`src/rtl/simon_playback_ctrl.sv`:
```
// Playback sequencer for the Simon game: walks the stored pattern and shows each
// entry on the one-hot LEDs for ON_TICKS ticks, followed by an OFF_TICKS blank gap.
module simon_playback_ctrl #(
    parameter int DEPTH     = 4,
    parameter int AW        = 4,
    parameter int ON_TICKS  = 2,
    parameter int OFF_TICKS = 1
) (
    input  logic          clk,
    input  logic          reset,
    input  logic          tick,
    input  logic          start,
    input  logic          abort,
    input  logic [AW:0]   length,
    output logic [AW-1:0] rd_addr,
    input  logic [1:0]    rd_data,
    output logic [3:0]    led,
    output logic          busy,
    output logic          done
);

    typedef enum logic [2:0] {IDLE, FETCH, LATCH, ON, OFF, DONE} state_t;

    localparam logic [AW:0] DEPTH_W  = (AW+1)'(DEPTH);
    localparam logic [AW:0] ONE_W    = (AW+1)'(1);
    localparam logic [7:0]  ON_LOAD  = 8'(ON_TICKS);
    localparam logic [7:0]  OFF_LOAD = 8'(OFF_TICKS);

    state_t        state, state_next;
    logic [AW-1:0] idx, idx_next;
    logic [AW:0]   len_eff, len_eff_next;
    logic [1:0]    cur, cur_next;
    logic [7:0]    counter, counter_next;
    logic [3:0]    led_next;
    logic          busy_next, done_next;
    logic [AW-1:0] rd_addr_next;
    logic          entry_end;
    logic          last_entry;

    // len_eff never exceeds DEPTH, so stopping at len_eff-1 keeps idx inside memory
    assign last_entry = ({1'b0, idx} == (len_eff - ONE_W));

    always_ff @(posedge clk) begin
        if (!reset) begin
            state   <= IDLE;
            idx     <= '0;
            len_eff <= '0;
            cur     <= '0;
            counter <= '0;
            led     <= '0;
            busy    <= 1'b0;
            done    <= 1'b0;
            rd_addr <= '0;
        end else begin
            state   <= state_next;
            idx     <= idx_next;
            len_eff <= len_eff_next;
            cur     <= cur_next;
            counter <= counter_next;
            led     <= led_next;
            busy    <= busy_next;
            done    <= done_next;
            rd_addr <= rd_addr_next;
        end
    end

    always_comb begin
        state_next   = state;
        idx_next     = idx;
        len_eff_next = len_eff;
        cur_next     = cur;
        counter_next = counter;
        entry_end    = 1'b0;
        case (state)
            IDLE: begin
                if (start && !abort) begin
                    len_eff_next = (length > DEPTH_W) ? DEPTH_W : length;
                    idx_next     = '0;
                    state_next   = (len_eff_next == '0) ? DONE : FETCH;
                end
            end
            FETCH: state_next = LATCH;
            LATCH: begin
                cur_next     = rd_data;
                counter_next = ON_LOAD;
                state_next   = ON;
            end
            ON: begin
                if (tick) begin
                    counter_next = counter - 8'd1;
                    if (counter == 8'd1) begin
                        if (OFF_TICKS > 0) begin
                            counter_next = OFF_LOAD;
                            state_next   = OFF;
                        end else begin
                            entry_end = 1'b1;
                        end
                    end
                end
            end
            OFF: begin
                if (tick) begin
                    counter_next = counter - 8'd1;
                    if (counter == 8'd1) begin
                        entry_end = 1'b1;
                    end
                end
            end
            DONE: state_next = IDLE;
            default: state_next = IDLE;
        endcase

        if (entry_end) begin
            if (last_entry) begin
                state_next = DONE;
            end else begin
                idx_next   = idx + 1'b1;
                state_next = FETCH;
            end
        end

        if (abort && state != IDLE) begin
            state_next = IDLE;
        end
    end

    // Outputs are computed from the upcoming state so every output leaves a flop
    always_comb begin
        led_next     = (state_next == ON) ? (4'b0001 << cur_next) : 4'b0000;
        busy_next    = (state_next inside {FETCH, LATCH, ON, OFF});
        done_next    = (state_next == DONE);
        rd_addr_next = (state_next == FETCH) ? idx_next : rd_addr;
    end

endmodule

```
`config.mk`:
```
export PLATFORM = asap7
export DESIGN_NAME = simon_playback_ctrl
export DESIGN_NICKNAME = d
export VERILOG_FILES = /design/src/rtl/simon_playback_ctrl.sv
export SDC_FILE = /design/constraint.sdc
export NUM_CORES = 1
export LEC_CHECK = 0
export ABC_AREA = 1
export BUFFER_PORTS_ARGS = -buffer_cell BUFx2_ASAP7_75t_R
export CAP_MARGIN = 0
export CELL_PAD_IN_SITES_DETAIL_PLACEMENT = 0
export CELL_PAD_IN_SITES_GLOBAL_PLACEMENT = 1
export CORE_ASPECT_RATIO = 1.1
export CORE_MARGIN = 0.75
export CORE_UTILIZATION = 45
export CORNER = WC
export CTS_CLUSTER_SIZE = 28
export DETAILED_ROUTE_END_ITERATION = 10
export MAX_ROUTING_LAYER = M5
export PLACE_DENSITY = 0.87
export SKIP_CTS_REPAIR_TIMING = 1
export SYNTH_ARGS = -nofsm -noshare
export SYNTH_HDL_FRONTEND = slang
export SYNTH_SLANG_ARGS = --single-unit
```
`constraint.sdc`:
```
# times in ps, capacitances in fF
create_clock -name clk -period 530 [get_ports clk]
set_clock_uncertainty 15 [all_clocks]
set_input_delay 53 -clock clk [delete_from_list [all_inputs] [get_ports clk]]
set_output_delay 53 -clock clk [all_outputs]
set_load 1 [all_outputs]
```
`asap7_excerpts/config.mk`:
```
# Some lines of asap7/config.mk
# A value set with ?= is a default, which the design's own settings replace.
export DONT_USE_CELLS          = *x1p*_ASAP7* *xp*_ASAP7*
export DONT_USE_CELLS          += SDF* ICG*
export PLACE_DENSITY ?= 0.60
export MIN_ROUTING_LAYER       ?= M2
export MIN_CLK_ROUTING_LAYER   ?= M4
export MAX_ROUTING_LAYER       ?= M7
```
`asap7_excerpts/tech.lef`:
```
# Some lines of asap7/lef/asap7_tech_1x_201209.lef
LAYER M2
  TYPE ROUTING ;
  DIRECTION HORIZONTAL ;
  WIDTH 0.018 ;
  PITCH 0.045 0.036 ;
END M2
LAYER M3
  TYPE ROUTING ;
  DIRECTION VERTICAL ;
  PITCH 0.036 ;
  WIDTH 0.018 ;
END M3
LAYER M4
  TYPE ROUTING ;
  DIRECTION HORIZONTAL ;
  PITCH 0.048 ;
  WIDTH 0.024 ;
END M4
LAYER M5
  TYPE ROUTING ;
  DIRECTION VERTICAL ;
  PITCH 0.048 ;
  WIDTH 0.024 ;
END M5
LAYER M6
  TYPE ROUTING ;
  DIRECTION HORIZONTAL ;
  PITCH 0.064 ;
  WIDTH 0.032 ;
END M6
LAYER M7
  TYPE ROUTING ;
  DIRECTION VERTICAL ;
  PITCH 0.064 ;
  WIDTH 0.032 ;
  TYPE ROUTING ;
  DIRECTION VERTICAL ;
END M7
# Some lines of asap7/lef/asap7sc7p5t_28_R_1x_220121a.lef
SITE asap7sc7p5t
  CLASS CORE ;
  SIZE 0.054 BY 0.270 ;
END asap7sc7p5t
```
`asap7_excerpts/setRC.tcl`:
```
# Some lines of asap7/setRC.tcl
# Resistance in kohm and capacitance in fF, per um of wire. Final timing uses extracted values instead.
set_layer_rc -layer M2 -resistance 4.62311E-02 -capacitance 1.84542E-01
set_layer_rc -layer M3 -resistance 3.63251E-02 -capacitance 1.53955E-01
set_layer_rc -layer M4 -resistance 2.03083E-02 -capacitance 1.89434E-01
set_layer_rc -layer M5 -resistance 1.93005E-02 -capacitance 1.71593E-01
set_layer_rc -layer M6 -resistance 1.18619E-02 -capacitance 1.76146E-01
set_layer_rc -layer M7 -resistance 1.25311E-02 -capacitance 1.47030E-01
set_wire_rc -signal -resistance 3.23151E-02 -capacitance 1.73323E-01
set_wire_rc -clock -resistance 5.13971E-02 -capacitance 1.44549E-01
```
`asap7_excerpts/cells.lib`:
```
/* Parts of the Liberty data used for synthesis and timing (excerpt, values as in the source). It
   holds, for a selection of cell families, the type with the most instances after synthesis (run
   1). Some cells of the worst setup path after layout (run 1) are included. Delay tables are given
   for some arcs of that path. Further tables are examples, with their first few index points only.
   Units and nominal conditions, the same in each file, are given once. Other cells, attributes and
   tables are omitted. */
/* asap7/lib/NLDM/asap7sc7p5t_AO_RVT_SS_nldm_211120.lib.gz */
library (asap7sc7p5t_AO_RVT_SS_nldm_211120) {
  delay_model : table_lookup;
  capacitive_load_unit (1,ff);
  leakage_power_unit : "1pW";
  time_unit : "1ps";
  voltage_unit : "1V";
  nom_temperature : 100;
  nom_voltage : 0.63;
  operating_conditions (PVT_0P63V_100C) {
    process : 1;
    temperature : 100;
    voltage : 0.63;
  }
  lu_table_template (delay_template_7x7_x1) {
    variable_1 : input_net_transition;
    variable_2 : total_output_net_capacitance;
  }
  cell (AOI21x1_ASAP7_75t_R) {
    area : 0.11664;
    pin (Y) {
      direction : output;
      function : "(!A1 * !B) + (!A2 * !B)";
      max_capacitance : 23.04;
      timing () {
        related_pin : "A2";
        timing_sense : negative_unate;
        timing_type : combinational;
        cell_rise (delay_template_7x7_x1) {
          index_1 ("5, 10, 20, 40, 80, 160, 320");
          index_2 ("0.36, 0.72, 1.44, 2.88, 5.76, 11.52, 23.04");
          values ( \
            "12.5109, 14.838, 19.4455, 28.5967, 46.8341, 83.2848, 156.095", \
            "13.9075, 16.2542, 20.8773, 30.0598, 48.3105, 84.7338, 157.555", \
            "16.424, 18.8221, 23.4439, 32.6812, 50.951, 87.3792, 160.26", \
            "19.9613, 22.8421, 28.1972, 37.7186, 55.9967, 92.5412, 165.263", \
            "24.6821, 28.2825, 34.9589, 46.445, 66.3129, 102.806, 175.137", \
            "30.551, 35.4307, 43.721, 58.2718, 82.5245, 122.307, 196.061", \
            "38.846, 44.9548, 55.9164, 74.4732, 104.993, 154.73, 236.706" \
          );
        }
      }
    }
    pin (A1) {
      direction : input;
      capacitance : 1.02945;
    }
    pin (A2) {
      direction : input;
      capacitance : 0.885352;
    }
    pin (B) {
      direction : input;
      capacitance : 1.06635;
    }
  }
}
/* asap7/lib/NLDM/asap7sc7p5t_INVBUF_RVT_SS_nldm_220122.lib.gz */
library (asap7sc7p5t_INVBUF_RVT_SS_nldm_211120) {
  cell (INVx1_ASAP7_75t_R) {
    area : 0.04374;
    leakage_power () {
      value : 707.158;
    }
    pin (Y) {
      direction : output;
      function : "!A";
      max_capacitance : 46.08;
    }
    pin (A) {
      direction : input;
      capacitance : 0.578766;
    }
  }
}
/* asap7/lib/NLDM/asap7sc7p5t_SEQ_RVT_SS_nldm_220123.lib */
library (asap7sc7p5t_SEQ_RVT_SS_nldm_220123) {
  lu_table_template (delay_template_7x7) {
    variable_1 : input_net_transition;
    variable_2 : total_output_net_capacitance;
  }
  power_lut_template (passive_power_template_7x1) {
    variable_1 : input_transition_time;
  }
  cell (DFFHQNx1_ASAP7_75t_R) {
    area : 0.2916;
    leakage_power () {
      value : 3148.24;
    }
    pin (QN) {
      direction : output;
      function : "IQN";
      max_capacitance : 46.08;
      timing () {
        related_pin : "CLK";
        timing_sense : non_unate;
        timing_type : rising_edge;
        cell_rise (delay_template_7x7) {
          index_1 ("5, 10, 20, 40, 80, 160, 320");
          index_2 ("0.72, 1.44, 2.88, 5.76, 11.52, 23.04, 46.08");
          values ( \
            "68.8935, 76.5347, 89.0468, 110.158, 148.157, 222.098, 369.315", \
            "70.7005, 78.3365, 90.8545, 111.962, 149.964, 223.905, 371.122", \
            "74.3807, 82.0118, 94.5251, 115.641, 153.635, 227.579, 374.803", \
            "81.1795, 88.81, 101.323, 122.435, 160.434, 234.392, 381.591", \
            "91.51, 99.1698, 111.686, 132.8, 170.79, 244.732, 391.961", \
            "106.218, 113.873, 126.389, 147.51, 185.513, 259.439, 406.666", \
            "126.752, 134.408, 146.944, 168.06, 206.058, 280.033, 427.459" \
          );
        }
      }
    }
    pin (CLK) {
      direction : input;
      capacitance : 0.446638;
      internal_power () {
        when : "(!D * !QN)";
        fall_power (passive_power_template_7x1) {
          index_1 ("5, 10, 20");
          values ( \
            "0.451302, 0.449199, 0.445102" \
          );
        }
      }
    }
    pin (D) {
      direction : input;
      capacitance : 0.524726;
    }
    ff (IQN,IQNN) {
      clocked_on : "CLK";
      next_state : "!D";
    }
  }
}
/* asap7/lib/NLDM/asap7sc7p5t_SIMPLE_RVT_SS_nldm_211120.lib.gz */
library (asap7sc7p5t_SIMPLE_RVT_SS_nldm_211120) {
  lu_table_template (delay_template_7x7_x1) {
    variable_1 : input_net_transition;
    variable_2 : total_output_net_capacitance;
  }
  power_lut_template (power_template_7x7_x1) {
    variable_1 : input_transition_time;
    variable_2 : total_output_net_capacitance;
  }
  cell (NAND2x1_ASAP7_75t_R) {
    area : 0.08748;
    leakage_power () {
      value : 1019.9;
    }
    pin (Y) {
      direction : output;
      function : "(!A) + (!B)";
      max_capacitance : 46.08;
      internal_power () {
        related_pin : "B";
        rise_power (power_template_7x7_x1) {
          index_1 ("5, 10, 20");
          index_2 ("0.72, 1.44, 2.88");
          values ( \
            "0.154834, 0.159677, 0.1632", \
            "0.148475, 0.154539, 0.158739", \
            "0.143537, 0.146808, 0.152931" \
          );
        }
      }
    }
    pin (A) {
      direction : input;
      capacitance : 0.924899;
    }
    pin (B) {
      direction : input;
      capacitance : 0.924444;
    }
  }
  cell (NOR2x2_ASAP7_75t_R) {
    area : 0.1458;
    pin (Y) {
      direction : output;
      function : "(!A * !B)";
      max_capacitance : 92.16;
      timing () {
        related_pin : "A";
        timing_sense : negative_unate;
        timing_type : combinational;
        cell_rise (delay_template_7x7_x1) {
          index_1 ("5, 10, 20, 40, 80, 160, 320");
          index_2 ("1.44, 2.88, 5.76, 11.52, 23.04, 46.08, 92.16");
          values ( \
            "13.8125, 18.4854, 27.7118, 46.0652, 82.7223, 156.005, 302.514", \
            "15.4182, 20.1236, 29.3845, 47.7705, 84.4454, 157.737, 304.25", \
            "18.1916, 22.9273, 32.2233, 50.6176, 87.362, 160.612, 307.13", \
            "21.93, 27.5243, 37.4009, 55.7783, 92.4394, 165.945, 312.416", \
            "26.4577, 33.5723, 45.5612, 66.0357, 102.86, 176.222, 322.419", \
            "30.943, 40.4362, 55.9576, 81.1861, 122.579, 196.079, 342.571", \
            "34.2007, 47.1207, 68.312, 101.041, 152.147, 235.836, 381.872" \
          );
        }
      }
    }
    pin (A) {
      direction : input;
      capacitance : 1.81013;
    }
    pin (B) {
      direction : input;
      capacitance : 1.92722;
    }
  }
}
```
======== Yosys cells after proc, flatten, opt, wreduce, memory -nomap -nowiden ========
Index checks and enable logic that the tools add are counted.
cells by class
  equal/unequal tests ..................... 13
  magnitude comparators ................... 1
  shift operators ......................... 1
  add/subtract/negate cells ............... 3
  muxes and demuxes ....................... 21
  reductions and logical operators ........ 11
operators with widths
  cell                                                            count
  2-to-1 mux 8 bit                                                3
  case mux 8 bit (3 select lines)                                 1
  2-to-1 mux 3 bit                                                7
  2-to-1 mux 4 bit                                                4
  case mux 3 bit (5 select lines)                                 1
  equality test 3 x 2 -> 1 bit (second input constant)            4
  equality test 3 bit (second input constant)                     3
  equality test 8 x 1 -> 1 bit (second input constant)            1
  subtractor 8 x 1 -> 8 bit (second input constant)               1
  equality test 3 x 1 -> 1 bit (second input constant)            2
  nonzero test 3 bit                                              2
  equality test 4 x 5 -> 1 bit                                    1
  greater-than comparator 5 x 3 -> 1 bit (second input constant)  1
  logical NOT 5 bit                                               1
  2-to-1 mux 5 bit                                                1
  subtractor 5 x 1 -> 5 bit (second input constant)               1
  adder 4 x 1 -> 4 bit (second input constant)                    1
  inequality test 2 bit (second input constant)                   2
  AND reduction 2 bit                                             2
  nonzero test 4 bit                                              1
  << shifter 1 x 2 -> 4 bit (first input constant)                1
  logical NOT 3 bit                                               1
  2-to-1 mux 1 bit                                                3
  AND reduction 3 bit                                             1
  3 further kinds                                                 4
storage, ports and cells
  register bits after elaboration ......... 32
  bits of input ports ..................... 12
  word-level logic and storage cells ...... 59
  output and inout port bits .............. 10

======== Longest topological paths before layout ========
Gate-level depths: netlist (run 1).
  depth in word-level cells ............... 10
  gate-level depth with buffers ........... 11
  depth with buffers taken out ............ 11

======== Worst setup path before layout (run 1) ========
No wires, ideal clock.
  path kind ............................... register to register
  from .................................... register state[1]
  to ...................................... register counter[4]
  setup slack ............................. 74.8 ps
  clock period less this slack ............ 455.2 ps
  required time ........................... 485.6 ps
  arrival time ............................ 410.8 ps
  path buffers ............................ 0
  cell stages (with the launch flop) ...... 10
  path through ............................ DFFHQNx1 NOR2x1 NAND2x1 NAND2x1 NAND2x1 NAND2x1 AND3x1 NAND2x1 XOR2x2 NOR2x2
on the way
  longest elaborated chain between the ends .. 3
RTL lines
  element                                                                       RTL line  text
  from (decl)                                                                   29        state_t state, state_next;
  from (signal assigned)                                                        55        state <= state_next;
  equality test 3 x 2 -> 1 bit / equality test 3 bit (equally long branches)    74        case (state)
  inequality test 2 bit (no line) / nonzero test 3 bit (equally long branches)  n/a
  AND reduction 3 bit (no line)                                                 n/a
  to (signal assigned)                                                          59        counter <= counter_next;
  to (decl)                                                                     33        logic [7:0] counter, counter_next;
Several ways; a longest one is shown, not always the timed one.
A chain may end at the register's enable or synchronous reset.

======== Worst setup path in the final report (run 1) ========
  from .................................... register idx[1]
  to ...................................... register rd_addr[1]
on the way
  longest elaborated chain between the ends .. 5
RTL lines
  element                       RTL line  text
  from (decl)                   30        logic [AW-1:0] idx, idx_next;
  from (signal assigned)        56        idx <= idx_next;
  equality test 4 x 5 -> 1 bit  41        assign last_entry = ({1'b0, idx} == (len_eff - ONE_W));
  2-to-1 mux 3 bit              114       if (last_entry) begin
  2-to-1 mux 3 bit              113       if (entry_end) begin
  2-to-1 mux 3 bit              122       if (abort && state != IDLE) begin
  equality test 3 x 1 -> 1 bit  132       rd_addr_next = (state_next == FETCH) ? idx_next : rd_addr;
  to (signal assigned)          63        rd_addr <= rd_addr_next;
  to (decl)                     15        output logic [AW-1:0] rd_addr,
Several ways; a longest one is shown, not always the timed one.

======== Use of the excerpt's cells after synthesis (run 1) ========
cells by type
  library cell                   count  total area (um^2)
  INVx1                          48     2.100
  NAND2x1                        40     3.499
  DFFHQNx1                       30     8.748
  AOI21x1                        17     1.983
  NOR2x2                         6      0.875
  types not in the excerpt (19)  105    11.183
  all cells                      246    28.387

======== Worst setup path after layout (run 1), arc by arc ========
Extracted parasitics: loads include the wires, and delays are computed at the effective capacitance, not at the whole load.
start of the path
  path kind ............................... register to register
  clock arrival at the launching flip-flop .. 73.2 ps
arc by arc
  library cell  arc        transitions   input wire delay (ps)  input transition (ps)  fanout  output load (fF)  arc delay (ps)
  DFFHQNx1      CLK to QN  rise to rise  0.0                    43.4                   7       6.42              127.5
  NOR2x1        A to Y     rise to fall  0.4                    108.9                  2       1.82              47.4
  INVx1         A to Y     fall to rise  0.1                    47.3                   1       0.93              23.5
  AOI21x1       A2 to Y    rise to fall  0.1                    27.1                   1       1.07              17.8
  OAI21x1       A1 to Y    fall to rise  0.1                    27.0                   1       1.02              23.5
  NOR2x1        B to Y     rise to fall  0.1                    29.0                   1       0.99              19.4
  AOI21x1       A2 to Y    fall to rise  0.1                    18.3                   5       6.22              53.2
  NOR2x2        B to Y     rise to fall  0.7                    101.1                  7       8.62              59.9
  NOR2x2        A to Y     fall to rise  1.1                    69.1                   4       4.10              36.7
  NAND2x1       B to Y     rise to fall  0.2                    45.3                   1       1.00              20.3
  AOI21x1       A2 to Y    fall to rise  0.1                    22.1                   1       0.60              18.4
end of the path
  arrival time ............................ 523.6 ps
  required time ........................... 568.9 ps
  setup slack ............................. 45.3 ps

==> impl_metrics.toml, run 1 <==
[detailed_routing]
dr_total_vias = 1747
drc_errors = 0
antenna_left = 0
viasPerCell = 5.28
first_pass_iters = 3
drt-initial-drc-count = 16
drt-total-wl_um = 394
wl_per_cell_um = 1.19

[synth]
syn_avg_cell_area_um2 = 0.115
syn_inst = 246
synth_area_um2 = 28.4
yosys.area.top_type = "DFFHQNx1"
yosysTopAreaCellShare_pct = 30.8
synthTopCellsByArea = "DFFHQNx1 (31%), NAND2x1 (12%), NOR2x1 (8.3%)"
synth_nets = 258
yosys_warnings = 1
yosys_register_bits = 30
yosysUniqueCellTypes = 24
ys_seq_area_share_pct = 30.8

[grt]
grt_start_max_net_pins = 13
grt_pass1_wl_um = 714
overflow = 0
grt_pass1_vias = 1843
track_usage_pct = 8.10

[run]
drv_cap = 0

[final_layout]
syn2layout_area_growth_pct = 12.5
final_common_cell = "INVx1"
nets = 282
design_area_um2 = 31.9
antennaDiodeCount = 0
fin_util_pct = 52.2
nFillCells = 351
drive_gt1_share_pct = 29.2
most-common-layout-cells = "INVx1 (48), NAND2x1 (40), DFFHQNx1 (30)"
multi_input_area_um2 = 16.8
regArea_um2 = 8.75

[place]
place_congestion = 0.597
place_hpwl_um = 322
placed_area_um2 = 31.2
io_buffers = 21

[setup_path]
critPathRequiredTime_ps = 569
end_kind = "register"
worstSetupPathType = "reg -> reg"
cp.arrival_ps = 524
start_kind = "register"
cp_max_fo = 7

[clock_network]
htree_levels = 2
numCtsBuffers = 5
clk_latency_ps = 76
clock-sinks = 30
cts-root-buf = "BUFx2"
clockBufferDepth = 2
clkSlewWorstSetupHoldPaths_ps = 43
cts_tree = "done"

[die]
die_h_um = 9.83
fp.dieW_um = 9.07
core_um2 = 61.2
start_util_pct = 46.4
die_area_um2 = 89.2
pin_count = 22
std_cell_rows = 30

[pwr]
pwr-share-clk_pct = 31.1
p_sw_share_pct = 28.0
powerDensity_mw_per_mm2 = 3370
vdd_drop_max_mv = 0.849
p_comb_share_pct = 17.1
intPower_mw = 0.0771
p_seq_share_pct = 51.8
p_leak_nw = 404
switchingPower_mw = 0.0302

[timing]
period_share_pct = 91.5
finalSetupTns_ps = 0
setup_viol = 0
fmax_mhz = 2060
hold_viol = 0
maxSlewViolCount = 0
period_needed_ps = 485
maxSlewHeadroom_pct = 65.4
worst_pin_slew_ps = 111
rsz0062_at_grt = "no"

[min_path]
hold_class = "in -> reg"

[run_status]
status = "completed"
[cells in the mapped netlist]
| cell | n |
|---|---|
| INVx1 | 48 |
| NOR2x1 | 27 |
| AO21x1 | 8 |
| NOR3x1 | 1 |
| NAND3x1 | 1 |
| OR3x1 | 5 |
| OA211x2 | 2 |
| NAND2x2 | 5 |
| AOI211x1 | 2 |
| OAI21x1 | 11 |
| XOR2x2 | 9 |
| OR2x2 | 2 |
| NAND3x2 | 1 |
| AND2x4 | 1 |
| OA21x2 | 7 |
| INVx2 | 2 |
| AND3x1 | 2 |
| NAND2x1 | 40 |
| NOR2x2 | 6 |
| BUFx2 | 5 |
| DFFHQNx1 | 30 |
| AND2x2 | 12 |
| BUFx6f | 2 |
| AOI21x1 | 17 |
[worst max-delay path: stages, from the launching register on]
cell,delay (ps)
DFFHQNx1,127
NOR2x1,47
INVx1,23
AOI21x1,18
OAI21x1,23
NOR2x1,19
AOI21x1,53
NOR2x2,60
NOR2x2,37
NAND2x1,20
AOI21x1,18
[final timing paths]
check | from | endpoint | slack, ps | depth (start not counted)
max | idx[1]$_SDFF_PN0_ | rd_addr[1]$_SDFFE_PN0P_ | 45 | 10
min | length[3] | len_eff[2]$_SDFFE_PN0P_ | 7 | 3
max reg2reg | idx[1]$_SDFF_PN0_ | rd_addr[1]$_SDFFE_PN0P_ | 45 | 10
min reg2reg | rd_addr[1]$_SDFFE_PN0P_ | rd_addr[1]$_SDFFE_PN0P_ | 80 | 3
[sequential cells by signal, summed over array words and instances (netlist names)]
| signal | count |
|---|---|
| idx | 4 |
| len_eff | 3 |
| done | 1 |
| busy | 1 |
| cur | 2 |
| counter | 8 |
| rd_addr | 4 |
| led | 4 |
| state | 3 |
[cell type report]
class	instances	share of cell area (%)
sequential	30	27.4
clock buffer	8	2.24
multi-input combinational	159	52.5
timing repair buffer	24	5.48
inverter	50	6.94
tap	60	5.48
[stage by stage]
stage / instances / hold WS (ps) / total power [mW] / worst slack, ps
2_1_floorplan: 246 / 50.1 / 0.0742 / 74.8
3_3_place_gp: 323 / 80.0 / 0.0765 / 54.4
3_5_place_dp: 323 / 80.4 / 0.0766 / 49.2
4_1_cts: 331 / 5.03 / 0.108 / 41.9
5_1_grt: 331 / 1.24 / 0.111 / 13.5
6_report: 331 / 6.69 / 0.108 / 45.3
[layer usage]
layer	global-route usage, %	routed length, µm	up-vias
M1	-	-	788
M2	12.6	154	891
M3	13.4	212	45
M4	2.10	13	23
M5	2.04	14	0
M6	-	0	0
M7	-	0	-
[power groups by stage]
stage                     clock network [mW]  logic, mW  registers, mW
final                                 0.0335     0.0184         0.0557
after global routing                  0.0358     0.0196         0.0559
after CTS                             0.0339     0.0186         0.0558
after detailed placement                   0     0.0186         0.0580
after global placement                     0     0.0185         0.0580
after floorplan                            0     0.0166         0.0576
[cell families (layout without fill, tap and decap cells)]
family,count (synthesis),count (layout),share of synthesized area (%)
AOI/OAI and AO/OA,47,47,18.5
buffers and inverters,57,82,10.1
xor gates and xnor gates,9,9,5.08
DFF,30,30,30.8
and+or+nand+nor,103,103,35.4
Note: power is estimated with default switching activity, not from simulation.
==> run 2: changes to the inputs <==
--- a/config.mk
+++ b/config.mk
@@ -6,11 +6,11 @@
 export NUM_CORES = 1
 export LEC_CHECK = 0
 export ABC_AREA = 1
-export BUFFER_PORTS_ARGS = -buffer_cell BUFx2_ASAP7_75t_R
+export BUFFER_PORTS_ARGS = -buffer_cell BUFx3_ASAP7_75t_R
 export CAP_MARGIN = 0
 export CELL_PAD_IN_SITES_DETAIL_PLACEMENT = 0
 export CELL_PAD_IN_SITES_GLOBAL_PLACEMENT = 1
-export CORE_ASPECT_RATIO = 1.1
+export CORE_ASPECT_RATIO = 2
 export CORE_MARGIN = 0.75
 export CORE_UTILIZATION = 45
 export CORNER = WC
==> run 2 against run 1 <==
  * First-iteration DRC count is 120% higher
  * Sequential cell count unchanged
  * Wire length is 9.9% higher
  * Fmax is 2.2% higher
  * Critical path depth shrank 1
  * Total power up 10%
  * Clock power up 30%
  * Sequential share of layout area fell by 1.0 points
  * Final area is 3.8% higher
  * Die area up 1.6%
  * Cell count increased by 6.6%
  * Clock-buffer cell count shrank 1
==> impl_metrics.toml, run 2 (synthesis gave the netlist of run 1 again) <==
[run_status]
status = "completed"

[pwr]
p_leak_nw = 428
total_power_mw = 0.119
powerDensity_mw_per_mm2 = 3580
vdd_drop_max_mv = 2.17

[die]
die_h_um = 12.7
std_cell_rows = 41
core_um2 = 61.6
die_area_um2 = 90.6
pin_count = 22
fp.dieW_um = 7.12
start_util_pct = 46.1

[final_layout]
fin_util_pct = 53.9
nets = 283
largest_register_ff_count = 8
drive_gt1_share_pct = 29.2
antennaDiodeCount = 0
design_area_um2 = 33.2
final_common_cell = "INVx1"
largest_register = "counter"
most-common-layout-cells = "INVx1 (48), NAND2x1 (40), DFFHQNx1 (30)"
syn2layout_area_growth_pct = 16.8
instances_no_fill = 353
nFillCells = 360

[place]
io_buffers = 21
place_congestion = 0.545
place_hpwl_um = 357
pre_cts_ws_ps = 52.8
placed_area_um2 = 32.2
dp_cells = 345

[setup_path]
path_cells = "NOR2x1, NAND2x1, NAND2x1, NAND2x1, NAND2x1, AND3x1, NAND2x1, XOR2x2, NOR2x2"
crit_top_cell = "NAND2x1"
critPathRequiredTime_ps = 574
critPathSlowestCell = "DFFHQNx1"
cp_max_fo = 6
worstSetupPathType = "reg -> reg"
cp.arrival_ps = 518
start_kind = "register"
cp_slowest_stage_delay_ps = 110
end_kind = "register"

[run]
drv_cap = 0

[detailed_routing]
dr_total_vias = 1782
drt-total-wl_um = 433
wl_per_cell_um = 1.23
drt-initial-drc-count = 35
wl_m2_um = 127
wl_m4_um = 13
viasPerCell = 5.05
drc_errors = 0
wl_m3_um = 271
antenna_left = 0
first_pass_iters = 2

[timing]
maxSlewViolCount = 0
timing.final.ws_setup_ps = 55.6
worst_pin_slew_ps = 241
hold_viol = 0
finalSetupTns_ps = 0
setup_viol = 0
maxSlewHeadroom_pct = 24.8
fmax_mhz = 2110
period_needed_ps = 474
hold_ws_ps = 2.95
period_share_pct = 89.5
rsz0062_at_grt = "no"

[grt]
track_usage_pct = 8.80
grt_pass1_vias = 1909
grt_start_max_net_pins = 13
overflow = 0
grt_pass1_wl_um = 766

[clock_network]
cts-root-buf = "BUFx4"
numCtsBuffers = 5
clk_latency_ps = 79
cts_tree = "done"
clockBufferDepth = 2
htree_levels = 2
clkSlewWorstSetupHoldPaths_ps = 30
clock-sinks = 30

[min_path]
hold_class = "in -> reg"
-- run 2: cell count changes in the layout (fill, tap and decap cells not counted) --
| cell | previous run | this run |
|---|---|---|
| BUFx4f | 3 | 0 |
| BUFx3 | 0 | 21 |
| BUFx4 | 0 | 5 |
| BUFx2 | 29 | 4 |
| BUFx10 | 0 | 2 |
-- run 2: final cells by class --
type	count	area, µm²	area share [%]
Tap cell	82	2.39	7.21
Timing Repair Buffer	25	2.13	6.42
Sequential cell	30	8.75	26.4
Multi-Input combinational cell	159	16.8	50.5
Inverter	50	2.22	6.68
Clock buffer	7	0.919	2.77
-- run 2: final timing paths --
check             slack [ps]                      end                    start  cells after the start
setup / recovery          56  counter[4]$_SDFFE_PN0P_      state[1]$_SDFF_PN0_                      9
hold reg to reg           79  rd_addr[0]$_SDFFE_PN0P_  rd_addr[0]$_SDFFE_PN0P_                      3
hold / removal             3  counter[5]$_SDFFE_PN0P_                    reset                      2
setup reg to reg          56  counter[4]$_SDFFE_PN0P_      state[1]$_SDFF_PN0_                      9
-- run 2: where the power goes --
part / switching [mW] / internal [mW] / total, mW
Sequential: 0.00150 / 0.0545 / 0.0560
Combinational: 0.0109 / 0.00793 / 0.0191
Clock: 0.0180 / 0.0256 / 0.0436
Total: 0.0304 / 0.0880 / 0.119
-- run 2: metal layers --
layer | GRT usage, % | up-vias | share of wire, %
M3 | 16.8 | 47 | 63
M4 | 1.59 | 26 | 3.0
M2 | 10.3 | 920 | 29
M6 | - | 0 | 0
M5 | 3.38 | 0 | 4.6
M7 | - | - | 0
M1 | - | 789 | -
-- run 2: worst max-delay path: cells and delay by family, from the launching register on --
kind	cells	cell delay (ps)
DFF	1	110
and+or+nand+nor	8	279
xor gates and xnor gates	1	51
==> run 3: changes to the inputs <==
--- a/config.mk
+++ b/config.mk
@@ -12,12 +12,12 @@
 export CELL_PAD_IN_SITES_GLOBAL_PLACEMENT = 1
 export CORE_ASPECT_RATIO = 2
 export CORE_MARGIN = 0.75
-export CORE_UTILIZATION = 45
+export CORE_UTILIZATION = 46
 export CORNER = WC
-export CTS_CLUSTER_SIZE = 28
+export CTS_CLUSTER_SIZE = 14
 export DETAILED_ROUTE_END_ITERATION = 10
 export MAX_ROUTING_LAYER = M5
-export PLACE_DENSITY = 0.87
+export PLACE_DENSITY = 0.88
 export SKIP_CTS_REPAIR_TIMING = 1
 export SYNTH_ARGS = -nofsm -noshare
 export SYNTH_HDL_FRONTEND = slang
==> run 3 against run 2 <==
  * Worst hold slack better by 0.91 ps
  * Die area shrank 1.8%
  * Clock power decreased by 2%
  * Clock-buffer cell count unchanged
  * Register-to-register slack worse by 4 ps
  * Critical endpoint unchanged
  * Largest power group unchanged
==> impl_metrics.toml, run 3 (synthesis gave the netlist of run 1 again) <==
[pwr]
p_seq_share_pct = 47.5
switchingPower_mw = 0.0295
p_comb_share_pct = 16.1
powerDensity_mw_per_mm2 = 3570
vdd_drop_max_mv = 2.57
pwr-share-clk_pct = 36.4
intPower_mw = 0.0879
p_leak_nw = 427
p_sw_share_pct = 25.1

[detailed_routing]
drt-total-wl_um = 422
wl_m4_um = 10
first_pass_iters = 2
drc_errors = 0
drt-initial-drc-count = 10
wl_m3_um = 262
wl_m2_um = 131
viasPerCell = 5.03
wl_per_cell_um = 1.21
antenna_left = 0
dr.max_layer_used = "M5"
dr_total_vias = 1760

[final_layout]
fin_util_pct = 55.5
design_area_um2 = 33.0
most-common-layout-cells = "INVx1 (48), NAND2x1 (40), DFFHQNx1 (30)"
final_common_cell = "INVx1"
syn2layout_area_growth_pct = 16.4
drive_gt1_share_pct = 28.9
largest_register_ff_count = 8
antennaDiodeCount = 0
nets = 282
largest_register = "counter"

[timing]
rsz0062_at_grt = "no"
period_needed_ps = 478
fmax_mhz = 2090
worst_pin_slew_ps = 229
hold_ws_ps = 3.86
timing.final.ws_setup_ps = 51.7
setup_viol = 0
hold_viol = 0
finalSetupTns_ps = 0
maxSlewViolCount = 0
maxSlewHeadroom_pct = 28.3
period_share_pct = 90.2

[die]
die_h_um = 12.6
std_cell_rows = 40
fp.dieW_um = 7.05
die_area_um2 = 88.9
pin_count = 22
core_um2 = 59.5
start_util_pct = 47.7

[setup_path]
ff2ff_setup_slack_ps = 52
worstSetupPathType = "reg -> reg"
cp.arrival_ps = 520
worstReg2RegStart = "state[1]$_SDFF_PN0_"
critPathRequiredTime_ps = 572
cp_max_fo = 6
start_kind = "register"
reg2reg_to = "counter[4]$_SDFFE_PN0P_"
end_kind = "register"
r2r_cells = 9

[clock_network]
cts-root-buf = "BUFx4"
clockBufferDepth = 2
clkSlewWorstSetupHoldPaths_ps = 29
htree_levels = 2
cts_tree = "done"
numCtsBuffers = 5
clk_latency_ps = 77
clock-sinks = 30

[grt]
overflow = 0
grt_start_max_net_pins = 13
track_usage_pct = 8.58
grt_pass1_wl_um = 746
grt_pass1_vias = 1827

[min_path]
hold_end = "len_eff[2]$_SDFFE_PN0P_"
hold_class = "in -> reg"
hold_start = "length[3]"
worstHoldPathCells = 3

[place]
placed_area_um2 = 32.1
place_hpwl_um = 354
pre_cts_ws_ps = 51.4
io_buffers = 21
place_congestion = 0.537

[run]
drv_cap = 0

[run_status]
status = "completed"
-- run 3: cell types whose count changed in the layout (fill, tap and decap cells not counted) --
cell and delta:
BUFx2 -1
-- run 3: through the flow --
| step | total power, mW | instances |
|---|---|---|
| CTS | 0.119 | 350 |
| global placement | 0.0769 | 343 |
| finish | 0.118 | 350 |
| floorplan | 0.0742 | 246 |
| global route | 0.122 | 350 |
| detailed placement | 0.0771 | 343 |
-- run 3: critical path, stage by stage, from the launching register on --
cell and delay (ps):
DFFHQNx1 109, NOR2x1 39, NAND2x1 35, NAND2x1 34, NAND2x1 19, NAND2x1 40, AND3x1 70, NAND2x1 30
XOR2x2 51, NOR2x2 14
-- run 3: power by group through the flow --
stage          sequential (mW)  combinational, mW  clock (mW)
2_1_floorplan           0.0576             0.0166           0
3_3_place_gp            0.0580             0.0189           0
3_5_place_dp            0.0580             0.0190           0
4_1_cts                 0.0560             0.0191      0.0441
5_1_grt                 0.0561             0.0201      0.0457
6_report                0.0560             0.0189      0.0429
-- run 3: how the worst max path moves through the flow --
stage                                   start                       to  slack, ps  cells past startpoint
after global routing      state[1]$_SDFF_PN0_  counter[4]$_SDFFE_PN0P_         34                      9
after floorplan           state[1]$_SDFF_PN0_  counter[4]$_SDFFE_PN0P_         75                      9
final                     state[1]$_SDFF_PN0_  counter[4]$_SDFFE_PN0P_         52                      9
after detailed placement  state[1]$_SDFF_PN0_  counter[4]$_SDFFE_PN0P_         51                      9
after CTS                 state[1]$_SDFF_PN0_  counter[4]$_SDFFE_PN0P_         50                      9
after global placement    state[1]$_SDFF_PN0_  counter[4]$_SDFFE_PN0P_         56                      9
-- run 3: metal layers --
metal	track usage, %	vias to the layer above
M7	-	-
M5	3.01	0
M2	10.2	910
M3	16.5	41
M6	-	0
M1	-	788
M4	1.51	21
-- run 3: final cells by class --
class,count,area [µm²]
clock buffers,7,0.919
fillers,364,26.4
inverters,50,2.22
multi-input cells,159,16.8
flip-flops and latches,30,8.75
well taps,80,2.33
repair buffers,24,2.06
